[src/rtl/spart_bus_arb_if.sv]
// Requester-side and SPART-side signal bundle for spart_bus_arb.
// master: requesters plus the SPART environment; slave: the arbiter.
interface spart_bus_arb_if #(
    parameter int NUM_REQ = 2
);
    logic [NUM_REQ-1:0]   req;
    logic [NUM_REQ-1:0]   req_rw;
    logic [2*NUM_REQ-1:0] req_addr;
    logic [8*NUM_REQ-1:0] req_wdata;
    logic [NUM_REQ-1:0]   gnt;
    logic [NUM_REQ-1:0]   done;
    logic                 err;
    logic [7:0]           rdata;
    logic                 rda;
    logic                 tbr;
    logic                 iocs;
    logic                 iorw;
    logic [1:0]           ioaddr;
    logic [7:0]           dbus_out;
    logic                 dbus_oe;
    logic [7:0]           dbus_in;

    modport master (
        output req, req_rw, req_addr, req_wdata, rda, tbr, dbus_in,
        input  gnt, done, err, rdata, iocs, iorw, ioaddr, dbus_out, dbus_oe
    );

    modport slave (
        input  req, req_rw, req_addr, req_wdata, rda, tbr, dbus_in,
        output gnt, done, err, rdata, iocs, iorw, ioaddr, dbus_out, dbus_oe
    );
endinterface

[src/rtl/spart_bus_arb.sv]
// Round-robin arbiter sharing the SPART processor bus, one bus cycle per grant.
// Optional SPART_ARB_TIMEOUT_EN aborts a grant stuck waiting for rda/tbr.
module spart_bus_arb #(
    parameter int NUM_REQ     = 2,
    parameter int TIMEOUT_CYC = 255
) (
    input logic             clk,
    input logic             rst,
    spart_bus_arb_if.slave  bus
);
    localparam int IDX_W = $clog2(NUM_REQ);

    if (NUM_REQ < 2 || NUM_REQ > 8 || TIMEOUT_CYC < 1) begin : g_bad_param
        $error("spart_bus_arb: parameter out of range");
    end

    typedef enum logic [1:0] {IDLE, GRANT, BUS, DONE} state_t;

    state_t               state_q, state_d;
    logic [IDX_W-1:0]     ptr_q, ptr_d;
    logic [IDX_W-1:0]     win_q, win_d;
    logic                 rw_q, rw_d;
    logic [1:0]           addr_q, addr_d;
    logic [7:0]           wdata_q, wdata_d;
    logic [NUM_REQ-1:0]   gnt_q, gnt_d;
    logic [NUM_REQ-1:0]   done_q, done_d;
    logic [7:0]           rdata_q, rdata_d;
    logic                 iocs_q, iocs_d;
    logic                 iorw_q, iorw_d;
    logic [1:0]           ioaddr_q, ioaddr_d;
    logic [7:0]           dbus_out_q, dbus_out_d;
    logic                 dbus_oe_q, dbus_oe_d;

    logic [IDX_W-1:0]     pick;
    logic                 any_req;
    logic                 sel_rw;
    logic [1:0]           sel_addr;
    logic [7:0]           sel_wdata;
    logic                 win_req;
    logic                 ready;

`ifdef SPART_ARB_TIMEOUT_EN
    localparam int CNT_W = $clog2(TIMEOUT_CYC + 1);
    logic [CNT_W-1:0]     cnt_q, cnt_d;
    logic                 err_q, err_d;
`endif

    // Scan downward so the last hit is the nearest requester after the pointer.
    always_comb begin
        int c;
        c       = 0;
        pick    = ptr_q;
        any_req = 1'b0;
        for (int i = NUM_REQ; i >= 1; i--) begin
            c = int'(ptr_q) + i;
            if (c >= NUM_REQ) c = c - NUM_REQ;
            if (bus.req[c[IDX_W-1:0]]) begin
                pick    = c[IDX_W-1:0];
                any_req = 1'b1;
            end
        end
    end

    always_comb begin
        sel_rw    = 1'b0;
        sel_addr  = '0;
        sel_wdata = '0;
        win_req   = 1'b0;
        for (int i = 0; i < NUM_REQ; i++) begin
            if (pick == IDX_W'(i)) begin
                sel_rw    = bus.req_rw[i];
                sel_addr  = bus.req_addr[2*i +: 2];
                sel_wdata = bus.req_wdata[8*i +: 8];
            end
            if (win_q == IDX_W'(i)) win_req = bus.req[i];
        end
    end

    // Only the data register is gated; status and divisor registers are always accessible.
    assign ready = (addr_q != 2'd0) || (rw_q ? bus.rda : bus.tbr);

    always_comb begin
        state_d    = state_q;
        ptr_d      = ptr_q;
        win_d      = win_q;
        rw_d       = rw_q;
        addr_d     = addr_q;
        wdata_d    = wdata_q;
        gnt_d      = gnt_q;
        done_d     = '0;
        rdata_d    = rdata_q;
        iocs_d     = 1'b0;
        iorw_d     = 1'b1;
        ioaddr_d   = ioaddr_q;
        dbus_out_d = dbus_out_q;
        dbus_oe_d  = 1'b0;
`ifdef SPART_ARB_TIMEOUT_EN
        cnt_d      = cnt_q;
        err_d      = 1'b0;
`endif
        case (state_q)
            IDLE: begin
                if (any_req) begin
                    win_d   = pick;
                    rw_d    = sel_rw;
                    addr_d  = sel_addr;
                    wdata_d = sel_wdata;
                    gnt_d   = NUM_REQ'(1) << pick;
                    state_d = GRANT;
`ifdef SPART_ARB_TIMEOUT_EN
                    cnt_d   = '0;
`endif
                end
            end
            GRANT: begin
                if (!win_req) begin
                    gnt_d   = '0;
                    state_d = IDLE;
                end else if (ready) begin
                    iocs_d    = 1'b1;
                    iorw_d    = rw_q;
                    ioaddr_d  = addr_q;
                    dbus_oe_d = !rw_q;
                    if (!rw_q) dbus_out_d = wdata_q;
                    state_d   = BUS;
                end
`ifdef SPART_ARB_TIMEOUT_EN
                else if (cnt_q == CNT_W'(TIMEOUT_CYC)) begin
                    done_d  = gnt_q;
                    err_d   = 1'b1;
                    rdata_d = 8'hFF;
                    state_d = DONE;
                end else begin
                    cnt_d = cnt_q + 1'b1;
                end
`endif
            end
            BUS: begin
                done_d  = gnt_q;
                if (rw_q) rdata_d = bus.dbus_in;
                state_d = DONE;
            end
            DONE: begin
                gnt_d   = '0;
                ptr_d   = win_q;
                state_d = IDLE;
            end
            default: state_d = IDLE;
        endcase
    end

    always_ff @(posedge clk) begin
        if (rst) begin
            state_q    <= IDLE;
            ptr_q      <= IDX_W'(NUM_REQ - 1);
            win_q      <= '0;
            rw_q       <= 1'b0;
            addr_q     <= '0;
            wdata_q    <= '0;
            gnt_q      <= '0;
            done_q     <= '0;
            rdata_q    <= '0;
            iocs_q     <= 1'b0;
            iorw_q     <= 1'b1;
            ioaddr_q   <= '0;
            dbus_out_q <= '0;
            dbus_oe_q  <= 1'b0;
`ifdef SPART_ARB_TIMEOUT_EN
            cnt_q      <= '0;
            err_q      <= 1'b0;
`endif
        end else begin
            state_q    <= state_d;
            ptr_q      <= ptr_d;
            win_q      <= win_d;
            rw_q       <= rw_d;
            addr_q     <= addr_d;
            wdata_q    <= wdata_d;
            gnt_q      <= gnt_d;
            done_q     <= done_d;
            rdata_q    <= rdata_d;
            iocs_q     <= iocs_d;
            iorw_q     <= iorw_d;
            ioaddr_q   <= ioaddr_d;
            dbus_out_q <= dbus_out_d;
            dbus_oe_q  <= dbus_oe_d;
`ifdef SPART_ARB_TIMEOUT_EN
            cnt_q      <= cnt_d;
            err_q      <= err_d;
`endif
        end
    end

    assign bus.gnt      = gnt_q;
    assign bus.done     = done_q;
    assign bus.rdata    = rdata_q;
    assign bus.iocs     = iocs_q;
    assign bus.iorw     = iorw_q;
    assign bus.ioaddr   = ioaddr_q;
    assign bus.dbus_out = dbus_out_q;
    assign bus.dbus_oe  = dbus_oe_q;
`ifdef SPART_ARB_TIMEOUT_EN
    assign bus.err      = err_q;
`else
    assign bus.err      = 1'b0;
`endif
endmodule

[src/flat_wrapper.sv]
// flat-port wrapper written by rule: the top's interface ports become plain ports
module spart_bus_arb_flat 
#(
    parameter int NUM_REQ     = 2,
    parameter int TIMEOUT_CYC = 255
)
  (clk, rst, bus_req, bus_req_rw, bus_req_addr, bus_req_wdata, bus_rda, bus_tbr, bus_dbus_in, bus_gnt, bus_done, bus_err, bus_rdata, bus_iocs, bus_iorw, bus_ioaddr, bus_dbus_out, bus_dbus_oe);
  spart_bus_arb_if #(.NUM_REQ(NUM_REQ)) bus_i ();
  input logic clk;
  input logic rst;
  input wire logic [$bits(bus_i.req)-1:0] bus_req;
  input wire logic [$bits(bus_i.req_rw)-1:0] bus_req_rw;
  input wire logic [$bits(bus_i.req_addr)-1:0] bus_req_addr;
  input wire logic [$bits(bus_i.req_wdata)-1:0] bus_req_wdata;
  input wire logic [$bits(bus_i.rda)-1:0] bus_rda;
  input wire logic [$bits(bus_i.tbr)-1:0] bus_tbr;
  input wire logic [$bits(bus_i.dbus_in)-1:0] bus_dbus_in;
  output wire logic [$bits(bus_i.gnt)-1:0] bus_gnt;
  output wire logic [$bits(bus_i.done)-1:0] bus_done;
  output wire logic [$bits(bus_i.err)-1:0] bus_err;
  output wire logic [$bits(bus_i.rdata)-1:0] bus_rdata;
  output wire logic [$bits(bus_i.iocs)-1:0] bus_iocs;
  output wire logic [$bits(bus_i.iorw)-1:0] bus_iorw;
  output wire logic [$bits(bus_i.ioaddr)-1:0] bus_ioaddr;
  output wire logic [$bits(bus_i.dbus_out)-1:0] bus_dbus_out;
  output wire logic [$bits(bus_i.dbus_oe)-1:0] bus_dbus_oe;
  assign bus_i.req = bus_req;
  assign bus_i.req_rw = bus_req_rw;
  assign bus_i.req_addr = bus_req_addr;
  assign bus_i.req_wdata = bus_req_wdata;
  assign bus_i.rda = bus_rda;
  assign bus_i.tbr = bus_tbr;
  assign bus_i.dbus_in = bus_dbus_in;
  assign bus_gnt = bus_i.gnt;
  assign bus_done = bus_i.done;
  assign bus_err = bus_i.err;
  assign bus_rdata = bus_i.rdata;
  assign bus_iocs = bus_i.iocs;
  assign bus_iorw = bus_i.iorw;
  assign bus_ioaddr = bus_i.ioaddr;
  assign bus_dbus_out = bus_i.dbus_out;
  assign bus_dbus_oe = bus_i.dbus_oe;
  spart_bus_arb #(.NUM_REQ(NUM_REQ), .TIMEOUT_CYC(TIMEOUT_CYC)) u_core (.clk(clk), .rst(rst), .bus(bus_i));
endmodule
[config.mk]
export PLATFORM = ihp-sg13g2
export DESIGN_NAME = spart_bus_arb_flat
export DESIGN_NICKNAME = d
export VERILOG_FILES = /design/src/rtl/spart_bus_arb_if.sv /design/src/rtl/spart_bus_arb.sv /design/src/flat_wrapper.sv
export SDC_FILE = /design/constraint.sdc
export NUM_CORES = 1
export LEC_CHECK = 0
export ABC_AREA = 1
export BUFFER_PORTS_ARGS = -buffer_cell sg13g2_buf_2
export CAP_MARGIN = 20
export CORE_MARGIN = 22
export CORE_UTILIZATION = 45
export DETAILED_ROUTE_END_ITERATION = 7
export PLACE_DENSITY_LB_ADDON = 0.2
export SLEW_MARGIN = 10
export SYNTH_ARGS = -nofsm -noshare
export SYNTH_HDL_FRONTEND = slang
export SYNTH_SLANG_ARGS = --single-unit
[constraint.sdc]
create_clock -name clk -period 0.8 [get_ports clk]
set_input_delay 0.08 -clock clk [delete_from_list [all_inputs] [get_ports clk]]
set_output_delay 0.08 -clock clk [all_outputs]
set_load 0.005 [all_outputs]
# Word level (Yosys, flattened, before mapping)
# Index checks and enable logic that the tools add are counted.
# word_totals
out_inout_bits	26
reg_bits	40
input_bits	36
word_cells	71
# op_classes
mux	23
shifts	1
magnitude_cmp	4
n_eq_ne	6
bitwise_logic	5
add_sub_neg	4
reduce_logical	14
# op_table
operator	n
1-bit 2-to-1 mux	14
2-bit 2-to-1 mux	6
8-bit 2-to-1 mux	1
2-bit case mux with 4 select lines	1
2-bit case mux with 3 select lines	1
2-bit AND reduction	3
3-bit AND reduction	2
1-bit NOT	5
2-bit equality test (second input constant)	2
1-bit by 2-bit less-than comparator with 1-bit output (second input constant)	2
4-bit AND reduction	1
4-bit OR reduction	1
1-bit by 2-bit adder with 3-bit output (second input constant)	1
3-bit by 2-bit greater-or-equal comparator with 1-bit output (second input constant)	1
3-bit != test (second input constant)	1
3-bit nonzero test	1
3-bit OR reduction	1
1-bit by 1-bit adder with 2-bit output (second input constant)	1
2-bit by 1-bit equality test with 1-bit output (second input constant)	1
2-bit greater-or-equal comparator (second input constant)	1
2-bit zero test	1
2-bit by 1-bit != test with 1-bit output (second input constant)	1
2-bit != test (second input constant)	1
2-bit nonzero test	1
5 further kinds	6

# Longest topological paths before layout
# Gate-level depths: netlist (run 1).
# depth
word_depth	10
mapped_depth	8

# Worst setup path after synthesis (run 1)
# Ideal clock, no wire load.
# synth_timing
path_kind	flip-flop to flip-flop
startpoint	reg u_core.rw_q
endpoint	reg u_core.rdata_q[3] (netlist: u_core.bus.rdata[3])
t_required_ps	678
path_buffers	2
setup_time_ps	122
path_slack_ps	-79
stages_incl_launch_ff	7
t_arrival_ps	757
path_cell_list	dfrbpq_1 > inv_4 > buf_16 > nor3_2 > buf_8 > o21ai_1 > a21oi_2
# synth_via
elab_chain_cells	1
# synth_rtl
element	line	text
from (decl)	spart_bus_arb.sv:22	logic rw_q, rw_d;
from (signal assigned)	spart_bus_arb.sv:176	rw_q <= rw_d;
2-bit AND reduction (no source line)	n/a	
to (signal assigned)	spart_bus_arb.sv:181	rdata_q <= rdata_d;
to (decl)	spart_bus_arb.sv:27	logic [7:0] rdata_q, rdata_d;
# Every way passes these cells.
# A chain may end at the register's enable or synchronous reset.

# Worst setup path after layout (run 1)
# layout_timing
startpoint	reg u_core.state_q[1]
endpoint	reg u_core.dbus_out_q[6] (netlist: u_core.bus.dbus_out[6])
# layout_via
elab_chain_cells	2
# layout_rtl
element	line	text
from (decl)	spart_bus_arb.sv:19	state_t state_q, state_d;
from (signal assigned)	spart_bus_arb.sv:173	state_q <= state_d;
2-bit by 1-bit equality test with 1-bit output	spart_bus_arb.sv:101	case (state_q)
4-bit AND reduction (no source line)	n/a	
to (signal assigned)	spart_bus_arb.sv:185	dbus_out_q <= dbus_out_d;
to (decl)	spart_bus_arb.sv:31	logic [7:0] dbus_out_q, dbus_out_d;
# Every way passes these cells.

==> run_results.csv, run 1 <==
group,metric,value,unit
status,run_status,"finished with violations",
status,failing_checks,"setup timing",
clock_network,cts_num_sinks,40,
synth,synth.avg_cell_area,16.20,µm²
pwr,power_per_cell_area,925.4,nW/µm²
setup_path,setup.worst_path.class,"flop to flop",
route,drt_first_pass_iters,4,
route,dr.first_iter.drc_count,103,
job,cap_violations,0,
clock_network,worst_setup_hold_path_clk_slew,40,ps
sta,post-route-worst-setup-slack,-100.1,ps
synth,synth_top_cells_by_area,"sg13g2_dfrbpq_1 55%, sg13g2_a21oi_1 8.2%, sg13g2_nand2_1 6.6%",
placement,post_dp_cell_area,4565,µm²
setup_path,critical_path.endpoint_type,"flop",
cells_and_area,fin_nets,401,
floorplan,tapCellCount,0,
synth,post_syn_instances,218,
route,dr_wl_metal4,135,µm
synth,postSynthRegisterBits,40,
floorplan,die_w,132.6,µm
setup_path,critPathArrivalTime,1010,ps
floorplan,initial_core_util,45.98,%
clock_network,clock_latency,230,ps
sta,final_critical_period,900.1,ps
pwr,switch_pwr,0.8682,mW
global_routing,globalRouteOverflowTotal,0,
pwr,sequentialPowerShare,63.9,%
floorplan,floorplan.io_pins,62,
sta,final_max_slew_viol_count,0,
cells_and_area,fin_area,5013,µm²
global_routing,grt_max_degree,9,
hold_path,worst_hold_path_type,"input pin to flop",
placement,globalplace.congestion,0.5214,
clock_network,tritoncts,"built",
cells_and_area,fin_util,65.29,%
cells_and_area,antenna-diode-count,0,
synth,synth.cell_area,3531,µm²
synth,yosys.area.top_type,"sg13g2_dfrbpq_1",
setup_path,critical_path_required,910,ps
placement,numPortBuffers,60,
floorplan,die_height,132.6,µm
clock_network,cts-htree-levels,3,
global_routing,grt_antenna_before_repair,0,
sta,finalHoldViolCount,0,
floorplan,rows,23,
pwr,max_vdd_drop,6.927,mV
synth,synth_sequential_area_ratio,55.50,%
sta,setup_tns,-2203,ps
synth,yosys_warnings,1,
synth,ys_types,23,
pwr,clock_power_share,20.1,%
setup_path,start_kind,"flop",
global_routing,grt_pass1_vias,1821,
sta,pins_over_their_fanout_limit,0,
cells_and_area,post_route_cells_drive_above_1_share,33.15,%
pwr,netSwitchingFraction,18.72,%
setup_path,timing.critical_path.fanout_max,8,
cells_and_area,fillCellCount,396,
sta,rsz0062_at_grt,"yes",
cells_and_area,area_delta_synth_final,41.98,%
sta,report.final.setup_viol,35,
route,vias_per_cell,4.728,
sta,fmax,1111,MHz
global_routing,grt_first_pass_wirelength,11.40,mm
route,route.metal3.wl,3.147,mm
sta,transition_at_the_pin_with_the_smallest_max_transition_slack,224.1,ps
pwr,design_power_total,4.639,mW
route,routed_wl,7.484,mm
sta,clock-skew-final,5.466,ps
clock_network,cts_buffer_depth,2,
pwr,power.internal,3.771,mW
floorplan,floorplan.core_area,7679,µm²
placement,place.detailed.hpwl,6.011,mm
global_routing,grt_use_total,6.039,%
sta,finalCritPeriodShare,112.5,%
sta,worst_slew_margin_rel,91.06,%
route,drt-wirelength-per-cell,20.34,µm
synth,synth_largest_type_area_fraction,55.50,%
clock_network,cts-buffers-inserted,9,
clock_network,root_buffer,"sg13g2_buf_4",
route,antenna_left,0,
route,num_vias,1740,
route,detail_route.drc_violations,0,
floorplan,dieArea,17580,µm²
pwr,combPwrFrac,16.1,%
route,metal2_length,4.202,mm
pwr,cellLeakagePower,198.7,nW
## power groups by stage
stage / combinational (mW) / sequential [mW] / clock [mW]
floorplan: 0.379 / 2.99 / 0
global placement: 0.624 / 2.99 / 0
detailed placement: 0.636 / 2.99 / 0
CTS: 0.695 / 2.96 / 0.966
global route: 0.824 / 2.97 / 1.06
finish: 0.746 / 2.96 / 0.930
## timing repair
| action | 4_1_cts | 5_1_grt |
|---|---|---|
| pin swaps | 7 | 6 |
| setup buffers | 5 | 2 |
| resized for setup | 19 | 17 |
| setup endpoints to repair | 34 | 37 |
| hold buffers | 0 | 4 |
| hold endpoints to repair | 0 | 4 |
## cell families (layout without fill, tap and decap cells)
group                  after synthesis  in the layout  share of synthesized area [%]
AOI/OAI and AO/OA                   57             57                          15.11
buffers and inverters               39            150                          9.507
DFF                                 40             40                          55.50
other                                2             41                         0.4111
and+or+nand+nor                     80             80                          19.48
## final timing paths
| path | from | endpoint | slack [ps] | cells past startpoint |
|---|---|---|---|---|
| hold / removal | bus_dbus_in[1] | u_core.bus.rdata[1] | 10 | 3 |
| hold reg to reg | u_core.bus.gnt[1] | u_core.bus.done[1] | 300 | 1 |
| setup reg to reg | u_core.state_q[1] | u_core.bus.dbus_out[6] | -100 | 7 |
| setup / recovery | u_core.state_q[1] | u_core.bus.dbus_out[6] | -100 | 7 |
## synthesized netlist by cell type
cell type        count
sg13g2_buf_1         4
sg13g2_nand4_1       8
sg13g2_o21ai_1      22
sg13g2_buf_8         1
sg13g2_nand2_1      32
sg13g2_dfrbpq_1     40
sg13g2_nor2_1        9
sg13g2_a21oi_2       3
sg13g2_buf_2         6
sg13g2_inv_8         1
sg13g2_tielo         1
sg13g2_buf_16        1
sg13g2_and3_1        2
sg13g2_a21oi_1      32
sg13g2_nor3_2        2
sg13g2_inv_1        23
sg13g2_buf_4         2
sg13g2_nand2b_1     10
sg13g2_tiehi         1
sg13g2_nor3_1        2
sg13g2_inv_4         1
sg13g2_nand3_1       6
sg13g2_nor2b_1       9
## worst max-delay path, cell delays in order (launching register included)
cell and delay (ps):
sg13g2_dfrbpq_2 220, sg13g2_inv_8 30, sg13g2_nand2_2 50, sg13g2_a21oi_2 80
sg13g2_nand3_1 140, sg13g2_buf_4 130, sg13g2_nand2b_1 40, sg13g2_nor2b_1 90
## through the flow
step                cells  hold WS, ps  setup WS (ps)
finish                368        11.77         -100.1
global placement      345        241.9         -111.9
CTS                   363        2.263         -105.2
detailed placement    345        249.4         -176.3
floorplan             257        179.5         -73.18
global route          368        2.936         -165.9
## placed cells by master, fill, tap and decap left out, types with 5 or more instances in the layout
cell type | netlist | final
sg13g2_nor2b_1 | 9 | 7
sg13g2_nand4_1 | 8 | 8
sg13g2_nand2_2 | 0 | 5
sg13g2_buf_8 | 1 | 8
sg13g2_nand3_1 | 6 | 6
sg13g2_nand2b_1 | 10 | 9
sg13g2_a21oi_2 | 3 | 6
sg13g2_buf_2 | 6 | 73
sg13g2_nor2_1 | 9 | 7
sg13g2_buf_4 | 2 | 13
sg13g2_dfrbpq_1 | 40 | 36
sg13g2_o21ai_1 | 22 | 22
sg13g2_buf_1 | 4 | 27
sg13g2_a21oi_1 | 32 | 29
sg13g2_tiehi | 1 | 40
sg13g2_inv_1 | 23 | 21
sg13g2_nand2_1 | 32 | 27
## flip-flops by register name (all words and copies together), names as in the netlist, 2 cells and up
register,flops
u_core.bus.rdata,8
u_core.bus.ioaddr,2
u_core.bus.dbus_out,8
u_core.state_q,2
u_core.addr_q,2
u_core.bus.done,2
u_core.bus.gnt,2
u_core.wdata_q,8
## layer usage
metal   GRT usage [%]  vias to the layer above  share of wire, %
Metal1              -                      999                 -
Metal4              0                        0               1.8
Metal3          9.153                       29                42
Metal5              0                        -                 0
Metal2          15.81                      712                56
## layout make-up
class	count	area (µm²)	area share [%]
tie	41	297.6	5.936
multi-input combinational	137	1290	25.73
sequential	40	1967	39.23
timing repair buffer	111	1134	22.62
inverter	25	157.9	3.149
clock buffer	14	166.9	3.330
No activity file was read; power rests on OpenSTA's default activity.
==> run 2: changes to the inputs <==
--- a/config.mk
+++ b/config.mk
@@ -11,6 +11,7 @@
 export CORE_MARGIN = 22
 export CORE_UTILIZATION = 45
 export DETAILED_ROUTE_END_ITERATION = 7
+export HOLD_SLACK_MARGIN = 0.08
 export PLACE_DENSITY_LB_ADDON = 0.2
 export SLEW_MARGIN = 10
 export SYNTH_ARGS = -nofsm -noshare
==> run_results.csv, run 2 (synthesized netlist as in run 1, its figures left out) <==
group,metric,value,unit
global_routing,globalRouteOverflowTotal,0,
clock_network,tritoncts,"built",
cells_and_area,antenna-diode-count,0,
global_routing,grt_use_total,7.008,%
global_routing,grt_first_pass_wirelength,13.20,mm
route,vias_per_cell,4.970,
sta,finalHoldViolCount,0,
clock_network,cts-htree-levels,3,
sta,post-route-worst-setup-slack,-151.8,ps
floorplan,die_w,132.6,µm
route,routed_wl,8.572,mm
job,cap_violations,0,
status,failing_checks,"setup timing",
clock_network,cts-buffers-inserted,9,
setup_path,start_kind,"flop",
cells_and_area,fin_nets,427,
floorplan,die_height,132.6,µm
sta,finalCritPeriodShare,119.0,%
route,drt_first_pass_iters,4,
floorplan,initial_core_util,45.98,%
floorplan,floorplan.io_pins,62,
pwr,combPwrFrac,17.9,%
clock_network,root_buffer,"sg13g2_buf_4",
sta,final_critical_period,951.8,ps
route,num_vias,1958,
clock_network,worst_setup_hold_path_clk_slew,40,ps
route,detail_route.drc_violations,0,
clock_network,clock_latency,230,ps
sta,final.hold.worst_slack,96.07,ps
global_routing,grt_antenna_before_repair,0,
pwr,power.internal,3.849,mW
setup_path,r2r_cells,6,
route,antenna_left,0,
hold_path,min_path_cells,3,
setup_path,critical_path.endpoint_type,"flop",
pwr,switch_pwr,0.9108,mW
placement,numPortBuffers,60,
placement,globalplace.congestion,0.5214,
pwr,power_per_cell_area,870.4,nW/µm²
sta,transition_at_the_pin_with_the_smallest_max_transition_slack,226.4,ps
cells_and_area,final_cells,394,
sta,pins_over_their_fanout_limit,0,
pwr,max_vdd_drop,8.734,mV
floorplan,dieArea,17580,µm²
pwr,netSwitchingFraction,19.13,%
cells_and_area,fin_util,71.22,%
cells_and_area,most-common-layout-cells,"73 x sg13g2_buf_2, 40 x sg13g2_tiehi, 36 x sg13g2_dfrbpq_1",
floorplan,tapCellCount,0,
clock_network,cts_num_sinks,40,
status,run_status,"finished with violations",
route,drt-wirelength-per-cell,21.76,µm
cells_and_area,area_delta_synth_final,54.88,%
sta,clock-skew-final,5.427,ps
route,dr.first_iter.drc_count,141,
pwr,cellLeakagePower,183.8,nW
placement,place.detailed.instances,345,
sta,rsz0062_at_grt,"yes",
sta,final_max_slew_viol_count,0,
route,dr_wl_metal4,178,µm
pwr,clock_power_share,19.8,%
setup_path,critical_path_required,900,ps
pwr,sequentialPowerShare,62.3,%
floorplan,floorplan.core_area,7679,µm²
route,route.metal3.wl,3.407,mm
hold_path,worst_hold_path_type,"input pin to flop",
global_routing,grt_max_degree,9,
sta,report.final.setup_viol,36,
clock_network,cts_buffer_depth,2,
floorplan,rows,23,
cells_and_area,post_route_cells_drive_above_1_share,31.47,%
setup_path,critPathArrivalTime,1050,ps
cells_and_area,final_common_cell,"sg13g2_buf_2",
setup_path,setup.worst_path.class,"flop to flop",
global_routing,grt_pass1_vias,1975,
route,metal2_length,4.986,mm
sta,fmax,1051,MHz
placement,place.detailed.hpwl,6.011,mm
setup_path,timing.critical_path.fanout_max,8,
sta,worst_slew_margin_rel,90.97,%
## run 2: cell types whose count changed in the layout (fill, tap and decap cells not counted)
cell	delta
sg13g2_buf_16	+1
sg13g2_inv_2	+1
sg13g2_inv_1	-1
sg13g2_dlygate4sd3_1	+25
## run 2: routing by layer
layer | global-route usage (%) | share of wire, %
Metal5 | 0 | 0
Metal2 | 19.84 | 58
Metal3 | 9.496 | 40
Metal4 | 0 | 2.1
## run 2: power by group through the flow
| stage | Clock [mW] | Sequential (mW) | Combinational (mW) |
|---|---|---|---|
| after detailed placement | 0 | 2.99 | 0.636 |
| after global placement | 0 | 2.99 | 0.624 |
| after CTS | 0.966 | 2.96 | 0.780 |
| final | 0.943 | 2.97 | 0.852 |
| after floorplan | 0 | 2.99 | 0.379 |
| after global routing | 1.06 | 2.97 | 0.929 |
## run 2: what timing repair did
| item | CTS | global route |
|---|---|---|
| setup buffers | 5 | 3 |
| endpoints found under the setup margin | 34 | 37 |
| gates resized for setup | 19 | 22 |
| hold buffers | 29 | 0 |
| gates cloned | 0 | 0 |
| pin swaps | 7 | 12 |
| hold endpoints to repair | 19 | 0 |
## run 2: critical path, cell delays in order, from the launching register on
cell,delay [ps]
sg13g2_dfrbpq_2,220
sg13g2_buf_8,90
sg13g2_nor3_2,120
sg13g2_buf_2,130
sg13g2_buf_8,80
sg13g2_o21ai_1,70
sg13g2_a21oi_1,100
## run 2: layout make-up
| class | instances | area, µm² |
|---|---|---|
| fill | 352 | 2210 |
| sequential | 40 | 1967 |
| timing repair buffer | 137 | 1588 |
| multi-input combinational | 137 | 1290 |
| tie | 41 | 297.6 |
| clock buffer | 14 | 166.9 |
| inverter | 25 | 159.7 |
## run 2: metrics by stage
| step | worst slack (ps) | TNS, ps | area, µm² | total power, mW |
|---|---|---|---|---|
| global placement | -111.9 | -2451 | 4565 | 3.612 |
| CTS | -105.2 | -2086 | 5323 | 4.708 |
| detailed placement | -176.3 | -3271 | 4565 | 3.630 |
| floorplan | -73.18 | -365.9 | 3834 | 3.365 |
| finish | -151.8 | -3056 | 5469 | 4.760 |
| global route | -196.1 | -4992 | 5469 | 4.960 |
## run 2: final timing paths
kind                        end         startpoint  slack (ps)
min reg2reg  u_core.bus.done[0]  u_core.bus.gnt[0]         300
max           u_core.wdata_q[4]  u_core.state_q[1]        -150
max reg2reg   u_core.wdata_q[4]  u_core.state_q[1]        -150
min           u_core.wdata_q[7]  bus_req_wdata[15]         100
